--- src/rtl/pass_playback.sv ---
// pass_playback: replays a stored binary passcode as decimal digits, most
// significant first, over a valid/ready stream. A sequential double-dabble
// engine converts the code to BCD, then SIZE digits are emitted.
//
// Optional feature macro: DIGIT_RANGE_CHECK_EN
//   defined  : after conversion, any digit equal to 0 or above 6 aborts the
//              playback with err (only keypad keys 1..6 are legal).
//   undefined: every value 0..10**SIZE-1 replays, zeros included.
//
// Ports
//   clk, rst           clock, synchronous active-high reset
//   start, pass        playback request and the binary code (sampled in IDLE)
//   busy               operation in flight
//   digit, digit_idx   current digit value and position (0 = most significant)
//   digit_valid/ready  stream handshake; last marks digit_idx == SIZE-1
//   done, err          one-cycle completion pulse; err held until next start
module pass_playback #(
    parameter int unsigned SIZE  = 6,
    parameter int unsigned WIDTH = 4,
    parameter int unsigned BIN_W = 20
) (
    input  logic             clk,
    input  logic             rst,
    input  logic             start,
    input  logic [31:0]      pass,
    output logic             busy,
    output logic [WIDTH-1:0] digit,
    output logic [2:0]       digit_idx,
    output logic             digit_valid,
    input  logic             digit_ready,
    output logic             last,
    output logic             done,
    output logic             err
);

    localparam int unsigned BCD_W = SIZE * WIDTH;
    localparam int unsigned CNT_W = $clog2(BIN_W + 1);
    localparam int unsigned IDX_W = 3;
    localparam logic [31:0] PASS_LIMIT = 32'(10 ** SIZE);

    typedef enum logic [2:0] {
        S_IDLE,
        S_LOAD,
        S_CONVERT,
        S_CHECK,
        S_EMIT,
        S_FINISH
    } state_t;

    state_t             state_q, state_d;
    logic [31:0]        pass_q, pass_d;
    logic [BIN_W-1:0]   bin_q, bin_d;
    logic [BCD_W-1:0]   bcd_q, bcd_d;
    logic [CNT_W-1:0]   cnt_q, cnt_d;
    logic               busy_q, busy_d;
    logic [WIDTH-1:0]   digit_q, digit_d;
    logic [IDX_W-1:0]   idx_q, idx_d;
    logic               valid_q, valid_d;
    logic               last_q, last_d;
    logic               done_q, done_d;
    logic               err_q, err_d;

    logic [BCD_W-1:0]   bcd_adj;
    logic [IDX_W-1:0]   idx_nxt;

    // Digit at stream position idx (position 0 is the top nibble).
    function automatic logic [WIDTH-1:0] sel_digit(input logic [BCD_W-1:0] b,
                                                   input logic [IDX_W-1:0] idx);
        logic [WIDTH-1:0] r;
        r = '0;
        for (int k = 0; k < int'(SIZE); k++) begin
            if (IDX_W'(k) == idx) r = b[(int'(SIZE) - 1 - k) * int'(WIDTH) +: WIDTH];
        end
        return r;
    endfunction

    // Double-dabble correction: add 3 to every nibble >= 5 before the shift.
    function automatic logic [BCD_W-1:0] bcd_adjust(input logic [BCD_W-1:0] b);
        logic [BCD_W-1:0] r;
        logic [WIDTH-1:0] nib;
        r = b;
        for (int k = 0; k < int'(SIZE); k++) begin
            nib = b[k * int'(WIDTH) +: WIDTH];
            if (nib >= WIDTH'(5)) r[k * int'(WIDTH) +: WIDTH] = nib + WIDTH'(3);
        end
        return r;
    endfunction

`ifdef DIGIT_RANGE_CHECK_EN
    // True when any digit falls outside the keypad key range 1..6.
    function automatic logic digit_out_of_range(input logic [BCD_W-1:0] b);
        logic             bad;
        logic [WIDTH-1:0] nib;
        bad = 1'b0;
        for (int k = 0; k < int'(SIZE); k++) begin
            nib = b[k * int'(WIDTH) +: WIDTH];
            if ((nib == WIDTH'(0)) || (nib > WIDTH'(6))) bad = 1'b1;
        end
        return bad;
    endfunction
`endif

    assign bcd_adj = bcd_adjust(bcd_q);
    assign idx_nxt = idx_q + IDX_W'(1);

    // Next-state and registered-output logic.
    always_comb begin
        state_d = state_q;
        pass_d  = pass_q;
        bin_d   = bin_q;
        bcd_d   = bcd_q;
        cnt_d   = cnt_q;
        busy_d  = busy_q;
        digit_d = digit_q;
        idx_d   = idx_q;
        valid_d = valid_q;
        last_d  = last_q;
        done_d  = 1'b0;
        err_d   = err_q;

        case (state_q)
            S_IDLE: begin
                if (start) begin
                    pass_d  = pass;
                    err_d   = 1'b0;
                    busy_d  = 1'b1;
                    state_d = S_LOAD;
                end
            end

            S_LOAD: begin
                // Full 32-bit compare: bits above BIN_W must also be covered.
                if (pass_q >= PASS_LIMIT) begin
                    err_d   = 1'b1;
                    done_d  = 1'b1;
                    busy_d  = 1'b0;
                    state_d = S_FINISH;
                end else begin
                    bin_d   = pass_q[BIN_W-1:0];
                    bcd_d   = '0;
                    cnt_d   = CNT_W'(BIN_W);
                    state_d = S_CONVERT;
                end
            end

            S_CONVERT: begin
                bcd_d = {bcd_adj[BCD_W-2:0], bin_q[BIN_W-1]};
                bin_d = {bin_q[BIN_W-2:0], 1'b0};
                cnt_d = cnt_q - CNT_W'(1);
                if (cnt_q == CNT_W'(1)) state_d = S_CHECK;
            end

            S_CHECK: begin
                idx_d   = '0;
                digit_d = sel_digit(bcd_q, '0);
                last_d  = (IDX_W'(SIZE - 1) == '0);
                valid_d = 1'b1;
                state_d = S_EMIT;
`ifdef DIGIT_RANGE_CHECK_EN
                if (digit_out_of_range(bcd_q)) begin
                    valid_d = 1'b0;
                    last_d  = 1'b0;
                    err_d   = 1'b1;
                    done_d  = 1'b1;
                    busy_d  = 1'b0;
                    state_d = S_FINISH;
                end
`endif
            end

            S_EMIT: begin
                // Next digit is presented straight after a transfer, no bubble.
                if (digit_ready) begin
                    if (last_q) begin
                        valid_d = 1'b0;
                        last_d  = 1'b0;
                        done_d  = 1'b1;
                        busy_d  = 1'b0;
                        state_d = S_FINISH;
                    end else begin
                        idx_d   = idx_nxt;
                        digit_d = sel_digit(bcd_q, idx_nxt);
                        last_d  = (idx_nxt == IDX_W'(SIZE - 1));
                    end
                end
            end

            S_FINISH: begin
                state_d = S_IDLE;
            end

            default: begin
                state_d = S_IDLE;
            end
        endcase
    end

    // State and output registers, synchronous reset.
    always_ff @(posedge clk) begin
        if (rst) begin
            state_q <= S_IDLE;
            pass_q  <= '0;
            bin_q   <= '0;
            bcd_q   <= '0;
            cnt_q   <= '0;
            busy_q  <= 1'b0;
            digit_q <= '0;
            idx_q   <= '0;
            valid_q <= 1'b0;
            last_q  <= 1'b0;
            done_q  <= 1'b0;
            err_q   <= 1'b0;
        end else begin
            state_q <= state_d;
            pass_q  <= pass_d;
            bin_q   <= bin_d;
            bcd_q   <= bcd_d;
            cnt_q   <= cnt_d;
            busy_q  <= busy_d;
            digit_q <= digit_d;
            idx_q   <= idx_d;
            valid_q <= valid_d;
            last_q  <= last_d;
            done_q  <= done_d;
            err_q   <= err_d;
        end
    end

    assign busy        = busy_q;
    assign digit       = digit_q;
    assign digit_idx   = idx_q;
    assign digit_valid = valid_q;
    assign last        = last_q;
    assign done        = done_q;
    assign err         = err_q;

endmodule

--- config.mk ---
export PLATFORM = asap7
export DESIGN_NAME = pass_playback
export DESIGN_NICKNAME = d
export VERILOG_FILES = /design/src/rtl/pass_playback.sv
export SDC_FILE = /design/constraint.sdc
export NUM_CORES = 1
export LEC_CHECK = 0
export ABC_CLOCK_PERIOD_IN_PS = 610
export BUFFER_PORTS_ARGS = -buffer_cell BUFx4_ASAP7_75t_R
export CORE_ASPECT_RATIO = 1.1
export CORE_MARGIN = 3
export CORE_UTILIZATION = 44
export CORNER = TC
export DETAILED_ROUTE_END_ITERATION = 10
export PLACE_DENSITY = 0.75
export SYNTH_ARGS = -nofsm -noshare
export SYNTH_HDL_FRONTEND = slang
export SYNTH_SLANG_ARGS = --single-unit
--- constraint.sdc ---
# times in ps, capacitances in fF
create_clock -name clk -period 610 [get_ports clk]
set_clock_uncertainty 5 [all_clocks]
set_input_delay 61 -clock clk [delete_from_list [all_inputs] [get_ports clk]]
set_output_delay 61 -clock clk [all_outputs]
set_load 1 [all_outputs]
Yosys cells after proc, flatten, opt, wreduce, memory -nomap -nowiden
Index checks and enable logic that the tools add are counted.

storage, ports and cells
  register bits = 96
  latch bits = 0
  RAM bits = 0
  bits in read-only memories = 0
  bits of input ports = 36
  output and inout port bits = 12
  word-level logic and storage cells = 105
  memories = 0

operators by class
  add/subtract/negate cells = 8
  $mul = 0
  div/mod/pow operators = 0
  $lt $le $gt $ge = 7
  equality and inequality tests = 18
  shift operators = 0
  multiplexer cells = 46
  bitwise gates (word level) = 0
  reductions and logical operators = 14

operator list
  cell                  count
  $mux 4                13
  $pmux 24 s2           1
  $pmux 20 s2           1
  $ge 32x20->1 const B  1
  $ge 4x3->1 const B    6
  $mux 24               1
  $mux 3                8
  $add 4x2->4 const B   5
  $mux 20               1
  $pmux 3 s5            1
  $ne 2x2->1 const B    7
  $mux 1                11
  $pmux 5 s2            1
  $reduce_and 3->1      3
  $pmux 1 s2            4
  $pmux 4 s2            1
  $eq 2x3->1 const A    2
  $eq 3x2->1 const B    2
  $eq 3x3->1 const A    2
  $eq 3x3->1 const B    2
  $logic_not 3->1       2
  $pmux 3 s2            1
  $reduce_and 2->1      3
  $reduce_bool 2->1     3
  other kinds (11)      11

Depth between registers and ports, before layout
Gate-level depths: netlist of run 1.

  word-level depth = 11
  depth in mapped cells = 8
  gate-level depth less buffers = 5

Worst setup path before layout of run 1
OpenSTA, ideal clock, no wires.

  path kind = reg2reg
  from = reg state_q[2]
  to = reg digit_q[0] (netlist: digit[0])
  setup time = 21.6 ps
  arrival time = 242.1 ps
  data required time = 583.4 ps
  slack = 341.3 ps
  stages on the path, launching flop included = 7
  path buffers = 1
  clock period less this slack = 268.7 ps
  path through = DFFHQNx1 > INVx1 > OR3x1 > AO32x1 > BUFx3 > AO221x1 > AOI21x1

on the way
  cells in the longest elaborated chain, start to end = 3
  elaborated cells on any way between the ends = 7
  those cells by class = eq/ne (4); mux (1); reduce/logical (2)

RTL lines
  what                                                       RTL line  text
  from (decl)                                                50        state_t state_q, state_d;
  from (signal assigned)                                     214       state_q <= state_d;
  $eq 3x3->1 or $eq 3x2->1 (tied branches)                   121       case (state_q)
  $ne 2x2->1 (no line) or $reduce_bool 2->1 (tied branches)  n/a
  $reduce_and 3->1 (no line)                                 n/a
  to (signal assigned)                                       220       digit_q <= digit_d;
  to (decl)                                                  56        logic [WIDTH-1:0] digit_q, digit_d;

Parallel ways exist; a longest one is shown, timed or not.
A chain may end at the register's enable or synchronous reset.

Final worst setup path of run 1
  from = reg state_q[2]
  to = reg bin_q[13]

on the way
  cells in the longest elaborated chain, start to end = 3
  elaborated cells on any way between the ends = 6
  those cells by class = eq/ne (3); mux (1); reduce/logical (2)

RTL lines
  what                                                       RTL line  text
  $eq 3x1->1 or $eq 3x2->1 (tied branches)                   121
  $ne 2x2->1 (no line) or $reduce_bool 2->1 (tied branches)  n/a
  $reduce_and 2->1 (no line)                                 n/a
  to (signal assigned)                                       216       bin_q <= bin_d;
  to (decl)                                                  52        logic [BIN_W-1:0] bin_q, bin_d;

Parallel ways exist; a longest one is shown, timed or not.

==> results of run 1 <==
## state kept, by name, summed over array words and instances, names as in the netlist
name and flops:
bcd_q 24, last 1, bin_q 20, digit_valid 1
cnt_q 5, pass_q 32, done 1, err 1
busy 1, digit_idx 3, state_q 3, digit 4
## cell families after synthesis
family,share of synthesized area (%)
AOI/OAI and AO/OA,26.1
xor gates and xnor gates,1.56
buffers and inverters,8.16
DFF,38.9
and+or+nand+nor,25.3
## cells in the final DEF (no fill, tap or decap), types with 2 or more instances in the layout
cell	Yosys	layout
AOI21x1	8	8
AO32x1	20	20
OA211x2	40	40
AND5x1	2	2
NAND2x1	57	57
DFFHQNx1	96	96
OA21x2	17	17
AND2x2	50	50
OAI21x1	32	32
OA22x2	3	3
OR4x1	23	23
BUFx4	0	56
AO221x1	3	3
BUFx3	9	2
AO21x1	34	34
INVx1	43	43
AND3x1	11	11
NOR2x1	6	6
AND4x1	11	11
XNOR2x2	7	7
OA222x2	3	3
OR3x1	29	29
## critical path: cells and delay by family (launching register included)
| family | cells | cell delay [ps] |
|---|---|---|
| AO/OA/AOI/OAI | 1 | 13 |
| buffers and inverters | 1 | 37 |
| AND/OR/NAND/NOR | 3 | 184 |
| flip-flops | 1 | 76 |
## metrics by stage
stage	utilization, %	setup slack [ps]	power, mW	cells
2_1_floorplan	-	341	0.277	554
3_3_place_gp	48.3	251	0.287	654
3_5_place_dp	48.3	246	0.287	654
4_1_cts	49.4	269	0.395	667
5_1_grt	49.4	254	0.405	667
6_report	49.4	266	0.394	667
## power by group through the flow
stage	registers, mW	clock network (mW)	logic [mW]
detailed placement	0.220	0	0.0674
global route	0.212	0.122	0.0710
CTS	0.212	0.116	0.0677
global placement	0.220	0	0.0670
finish	0.212	0.114	0.0676
floorplan	0.218	0	0.0589
## layout make-up
class,count,share of cell area (%)
Clock buffer,12,2.16
Clock inverter,1,0.131
Inverter,44,2.49
Multi-Input combinational cell,368,49.0
Sequential cell,96,36.0
Tap cell,96,3.60
Timing Repair Buffer,50,6.58
## final timing paths
| kind | slack (ps) | depth (start not counted) | end | from |
|---|---|---|---|---|
| hold / removal | 26 | 2 | pass_q[29] | pass[29] |
| setup / recovery | 266 | 5 | bin_q[13] | state_q[2] |
| setup reg to reg | 266 | 5 | bin_q[13] | state_q[2] |
| hold reg to reg | 57 | 2 | bin_q[1] | bin_q[1] |
## layer usage
| layer | share of wire (%) | vias up |
|---|---|---|
| M1 | - | 1993 |
| M2 | 37 | 2643 |
| M3 | 48 | 205 |
| M4 | 12 | 30 |
| M5 | 2.2 | 0 |
| M6 | 0 | 0 |
| M7 | 0 | - |
==> flow_summary.json, run 1 <==
{
  "worstPathArrival_ps": 387,
  "antenna_cells": 0,
  "clockBufferDepth": 2,
  "ctsHoldBuffers": 0,
  "crit_path_start_kind": "flip-flop",
  "grt_setup_unrepaired": "no",
  "p_int_uw": 293,
  "dieArea_um2": 353,
  "gr-usage-all-layers_pct": 4.58,
  "final_layout_size_suffix_gt1_share_pct": 33.6,
  "initial_core_util_pct": 45.7,
  "drtIter0Drc": 212,
  "seq_area_um2": 28.0,
  "peakVddDrop_mv": 1.39,
  "synthCells": 554,
  "crit_path_top_delay_cell": "OR3x1",
  "m4_usage_pct": 2.65,
  "layout.nets": 605,
  "crit_top_cell": "OR3x1",
  "cts_tree": "built",
  "end_kind": "flip-flop",
  "io_buffers": 47,
  "wl_m2_um": 500,
  "seq_power_share_pct": 53.7,
  "grt.overflow.total": 0,
  "cts_root_buffer": "BUFx4",
  "route.m3.wl_um": 644,
  "worst_slew_pin_slew_ps": 207,
  "maxCapViolCount": 0,
  "path_clk_slew_ps": 27,
  "viasPerCell": 7.30,
  "num_rows": 48,
  "power_frac_comb_pct": 17.2,
  "setup_tns_ps": 0,
  "synth.distinct_cells": 38,
  "cts_resized": 0,
  "synth.most_common_cell": "DFFHQNx1",
  "grt_pass1_wl_um": 2180,
  "holdWs_ps": 26.5,
  "drtPass1Iterations": 4,
  "async_flop_share_pct": 0,
  "syn_area_per_cell_um2": 0.130,
  "grt_max_degree": 67,
  "multi_input_area_um2": 38.1,
  "setup_viol": 0,
  "grt_pass1_vias": 4557,
  "hpwl_um": 940,
  "ant_nets": 0,
  "synthesis.nets": 590,
  "netlist_top_cells_area": "DFFHQNx1 39%, NAND2x1 6.9%, OA211x2 6.5%",
  "place.gp.congestion": 0.523,
  "required_ps": 654,
  "status": "completed",
  "num_vias": 4871,
  "yosysSeqAreaShare_pct": 38.9,
  "crit_type": "reg2reg",
  "max_stage_delay_ps": 100,
  "synth_ff_type": "DFFHQNx1",
  "area_delta_synth_final_pct": 8.00,
  "cts_buffers": 9,
  "power_switching_share_pct": 25.6,
  "fin_crit_ps": 344,
  "drc_errors": 0,
  "path_max_fanout": 28,
  "period_share_pct": 56.4,
  "die_h_um": 19.4,
  "yosys.area.top_type": "DFFHQNx1",
  "clk_latency_ps": 65,
  "cts_sinks": 96,
  "worstPathCellList": "INVx1, OR3x1, AND2x2, OR3x1, OAI21x1",
  "leakage_nw": 74.0,
  "clkPwrFrac_pct": 29.1,
  "relSlewSlack_pct": 35.3,
  "synth_common_cells": "96 x DFFHQNx1, 57 x NAND2x1, 50 x AND2x2",
  "fp.dieW_um": 18.2,
  "place_area_um2": 76.0,
  "yosysTopAreaCellShare_pct": 38.9,
  "wl_per_cell_um": 2.00,
  "powerDensity_nw_per_um2": 5060,
  "ys_ff_latch": 96,
  "use_m2_pct": 9.86,
  "routed_wl_um": 1340,
  "htreeDepth": 3,
  "design_area_um2": 77.8,
  "synth.cell_area_um2": 72.0,
  "final_hold_viol_count": 0,
  "core_area_um2": 157,
  "use_m3_pct": 8.59,
  "slew_violations": 0,
  "nFillCells": 779,
  "cts_setup_buffers": 0,
  "ys_warn_count": 1,
  "p_sw_uw": 101,
  "fmax_mhz": 2910,
  "hold_path.class": "in2reg",
  "busiest_layer": "M2",
  "dr_wl_m4_um": 162,
  "ioPinCount": 48
}
Note: power is estimated with default switching activity, not from simulation.
==> run 2, diff against run 1 <==
--- a/config.mk
+++ b/config.mk
@@ -5,14 +5,15 @@
 export SDC_FILE = /design/constraint.sdc
 export NUM_CORES = 1
 export LEC_CHECK = 0
-export ABC_CLOCK_PERIOD_IN_PS = 610
+export ABC_AREA = 1
+export ABC_CLOCK_PERIOD_IN_PS = 300
 export BUFFER_PORTS_ARGS = -buffer_cell BUFx4_ASAP7_75t_R
 export CORE_ASPECT_RATIO = 1.1
 export CORE_MARGIN = 3
 export CORE_UTILIZATION = 44
 export CORNER = TC
 export DETAILED_ROUTE_END_ITERATION = 10
-export PLACE_DENSITY = 0.75
+export PLACE_DENSITY = 0.77
 export SYNTH_ARGS = -nofsm -noshare
 export SYNTH_HDL_FRONTEND = slang
 export SYNTH_SLANG_ARGS = --single-unit
==> constraint.sdc (replaced) <==
# times in ps, capacitances in fF
create_clock -name clk -period 300 [get_ports clk]
set_clock_uncertainty 5 [all_clocks]
set_input_delay 30 -clock clk [delete_from_list [all_inputs] [get_ports clk]]
set_output_delay 30 -clock clk [all_outputs]
set_load 1 [all_outputs]
==> run 2 against run 1 <==
Global-route usage is 0.35 points higher. Register-to-register slack worse by 250 ps. First-iteration DRC count is 45% lower. Critical path type unchanged. Utilization up 2.6 points. Fmax grew 22%. Count of clock-buffer cells in the layout did not move. Area after synthesis grew 9.3%. Hold slack worse by 21 ps. Critical endpoint is now bcd_q[17]. Die area increased by 6.3%. Critical path depth rose by 3. Flip-flop and latch count stayed put. Highest routed layer unchanged. Setup slack got worse by 250 ps.
==> flow_summary.json, run 2 <==
{
  "dieArea_um2": 375,
  "slew_violations": 0,
  "required_ps": 346,
  "ys_warn_count": 1,
  "cts_sinks": 96,
  "place.gp.congestion": 0.522,
  "cts_root_buffer": "BUFx4",
  "num_rows": 51,
  "crit_type": "reg2reg",
  "drtIter0Drc": 116,
  "cts_resized": 0,
  "crit_path_start_kind": "flip-flop",
  "yosysSeqAreaShare_pct": 35.6,
  "synth.cell_area_um2": 78.7,
  "netlist_top_cells_area": "DFFHQNx1 36%, AOI21x1 13%, NAND3x1 9.4%",
  "grt_pass1_vias": 5321,
  "ioPinCount": 48,
  "clk_latency_ps": 67,
  "min_from": "pass[13]",
  "synth_ff_type": "DFFHQNx1",
  "hpwl_um": 1090,
  "layout_common_cells": "96 x DFFHQNx1, 95 x INVx1, 86 x AOI21x1, 70 x NAND2x1, 56 x BUFx4",
  "grt_max_degree": 47,
  "max_stage_delay_ps": 61,
  "r2r_start": "pass_q[6]",
  "ys_ff_latch": 96,
  "holdPathEnd": "pass_q[13]",
  "powerDensity_nw_per_um2": 12700,
  "path_max_fanout": 44,
  "wl_per_cell_um": 1.80,
  "cts_buffers": 9,
  "largest_reg_flops": 32,
  "synth-simple-area-share_pct": 27.7,
  "maxCapViolCount": 0,
  "grt_pass1_wl_um": 2490,
  "area_delta_synth_final_pct": 15.4,
  "synth-compound-area-share_pct": 27.0,
  "end_kind": "flip-flop",
  "drc_errors": 0,
  "worst_slew_pin_slew_ps": 150,
  "cts_tree": "built",
  "largestRegisters": "pass_q x32, bcd_q x24, bin_q x20",
  "final_layout_size_suffix_gt1_share_pct": 30.2,
  "yosysTopAreaCellShare_pct": 35.6,
  "synth-adder-area-share_pct": 0,
  "r2r_slack_ps": 18,
  "hold_path.class": "in2reg",
  "synth_common_cells": "96 x DFFHQNx1, 96 x INVx1, 86 x AOI21x1",
  "htreeDepth": 3,
  "io_buffers": 47,
  "r2r_end": "bcd_q[17]",
  "cts_setup_buffers": 0,
  "num_vias": 5503,
  "layout.nets": 762,
  "grt.overflow.total": 0,
  "initial_core_util_pct": 45.0,
  "crit_path_top_delay_cell": "DFFHQNx1",
  "yosys.area.top_type": "DFFHQNx1",
  "fmax_mhz": 3550,
  "power_mw": 1.16,
  "fp.dieW_um": 18.8,
  "final_hold_viol_count": 0,
  "grt_setup_unrepaired": "no",
  "synth-xor-area-share_pct": 0,
  "routed_wl_um": 1500,
  "relSlewSlack_pct": 53.2,
  "fin_crit_ps": 282,
  "viasPerCell": 6.61,
  "setup_tns_ps": 0,
  "synthesis.nets": 672,
  "worstPathArrival_ps": 327,
  "synth.distinct_cells": 24,
  "peakVddDrop_mv": 4.07,
  "timing.critical_path.buf_inv": 1,
  "drtPass1Iterations": 4,
  "leakage_nw": 85.5,
  "synthCells": 636,
  "critPathLaunch": "pass_q[6]",
  "ant_nets": 0,
  "antenna_cells": 0,
  "async_flop_share_pct": 0,
  "nFillCells": 836,
  "max_flop_register": "pass_q",
  "core_area_um2": 175,
  "path_clk_slew_ps": 30,
  "hold_depth": 3,
  "setup_viol": 0,
  "clockBufferDepth": 2,
  "final_common_cell": "DFFHQNx1",
  "status": "completed",
  "period_share_pct": 93.9,
  "crit_family": "compound AO/OA/AOI/OAI gates",
  "die_h_um": 20.0,
  "synth_comb_area_leader": "simple AND/OR/NAND/NOR gates",
  "place_area_um2": 84.9,
  "design_area_um2": 90.8,
  "worstPathCellList": "NAND2x1, OAI21x1, AOI21x1, OAI21x1, NAND3x1, BUFx10, NAND3x1, AOI21x1",
  "syn_area_per_cell_um2": 0.124,
  "gr-usage-all-layers_pct": 4.93,
  "r2r_cells": 8
}
[run 2: cell count changes in the layout (fill, tap and decap cells not counted), sizes merged, moves of 26 or more]
cell	previous run	this run
INV	45	103
BUF	62	126
OA211	40	12
AOI21	8	86
OA21	17	43
NAND3	1	46
[run 2: cells by family (layout without fill, tap and decap cells)]
family | Yosys count | count (layout)
AOI/OAI and AO/OA | 196 | 196
buffers and inverters | 135 | 230
DFF | 96 | 96
and+or+nand+nor | 209 | 209
[run 2: power breakdown]
| group | switching, mW | total [mW] | internal, mW |
|---|---|---|---|
| Clock | 0.136 | 0.232 | 0.0963 |
| Sequential | 0.0338 | 0.513 | 0.479 |
| Combinational | 0.234 | 0.412 | 0.179 |
| Total | 0.403 | 1.16 | 0.754 |
[run 2: worst max path at each step]
stage / to / cells past startpoint
after floorplan: digit[3] / 9
after global placement: digit[2] / 7
after detailed placement: digit[0] / 7
after CTS: digit[0] / 7
after global routing: bcd_q[23] / 8
final: bcd_q[17] / 8
[run 2: area by class of cell]
class | count | area (um2) | area share, %
multi-input cells | 405 | 43.0 | 47.4
flip-flops and latches | 96 | 28.0 | 30.8
repair buffers | 114 | 10.3 | 11.3
inverters | 100 | 4.46 | 4.91
well taps | 102 | 2.97 | 3.28
clock buffers | 12 | 1.44 | 1.59
clock inverters | 4 | 0.598 | 0.658
[run 2: tightest hold or removal path: cells and delay by family]
kind / cells / cell delay, ps
buf+inv: 2 / 40
compound gates: 1 / 23
[run 2: per-layer routing]
metal | wire [um] | track usage, % | up-vias | part of all wire (%)
M2 | 562 | 10.6 | 2970 | 38
M6 | 0 | 0 | 0 | 0
M7 | 0 | 0 | - | 0
M1 | - | - | 2272 | -
M5 | 46 | 1.56 | 0 | 3.1
M4 | 147 | 2.18 | 31 | 9.8
M3 | 739 | 9.67 | 230 | 49
[run 2: through the flow]
stage | instances | utilization [%] | hold WS [ps] | setup slack (ps)
floorplan | 636 | - | 31.9 | 36.6
global placement | 764 | 48.6 | 47.7 | 36.1
detailed placement | 764 | 48.6 | 48.9 | 28.8
CTS | 827 | 51.7 | 0.891 | 23.7
global route | 833 | 52.0 | -0.341 | 6.80
finish | 833 | 52.0 | 5.05 | 18.4
[run 2: repair_timing]
item                                    4_1_cts  5_1_grt
endpoints found under the hold margin        33        6
endpoints found under the setup margin        0        0
hold buffers                                 47        6
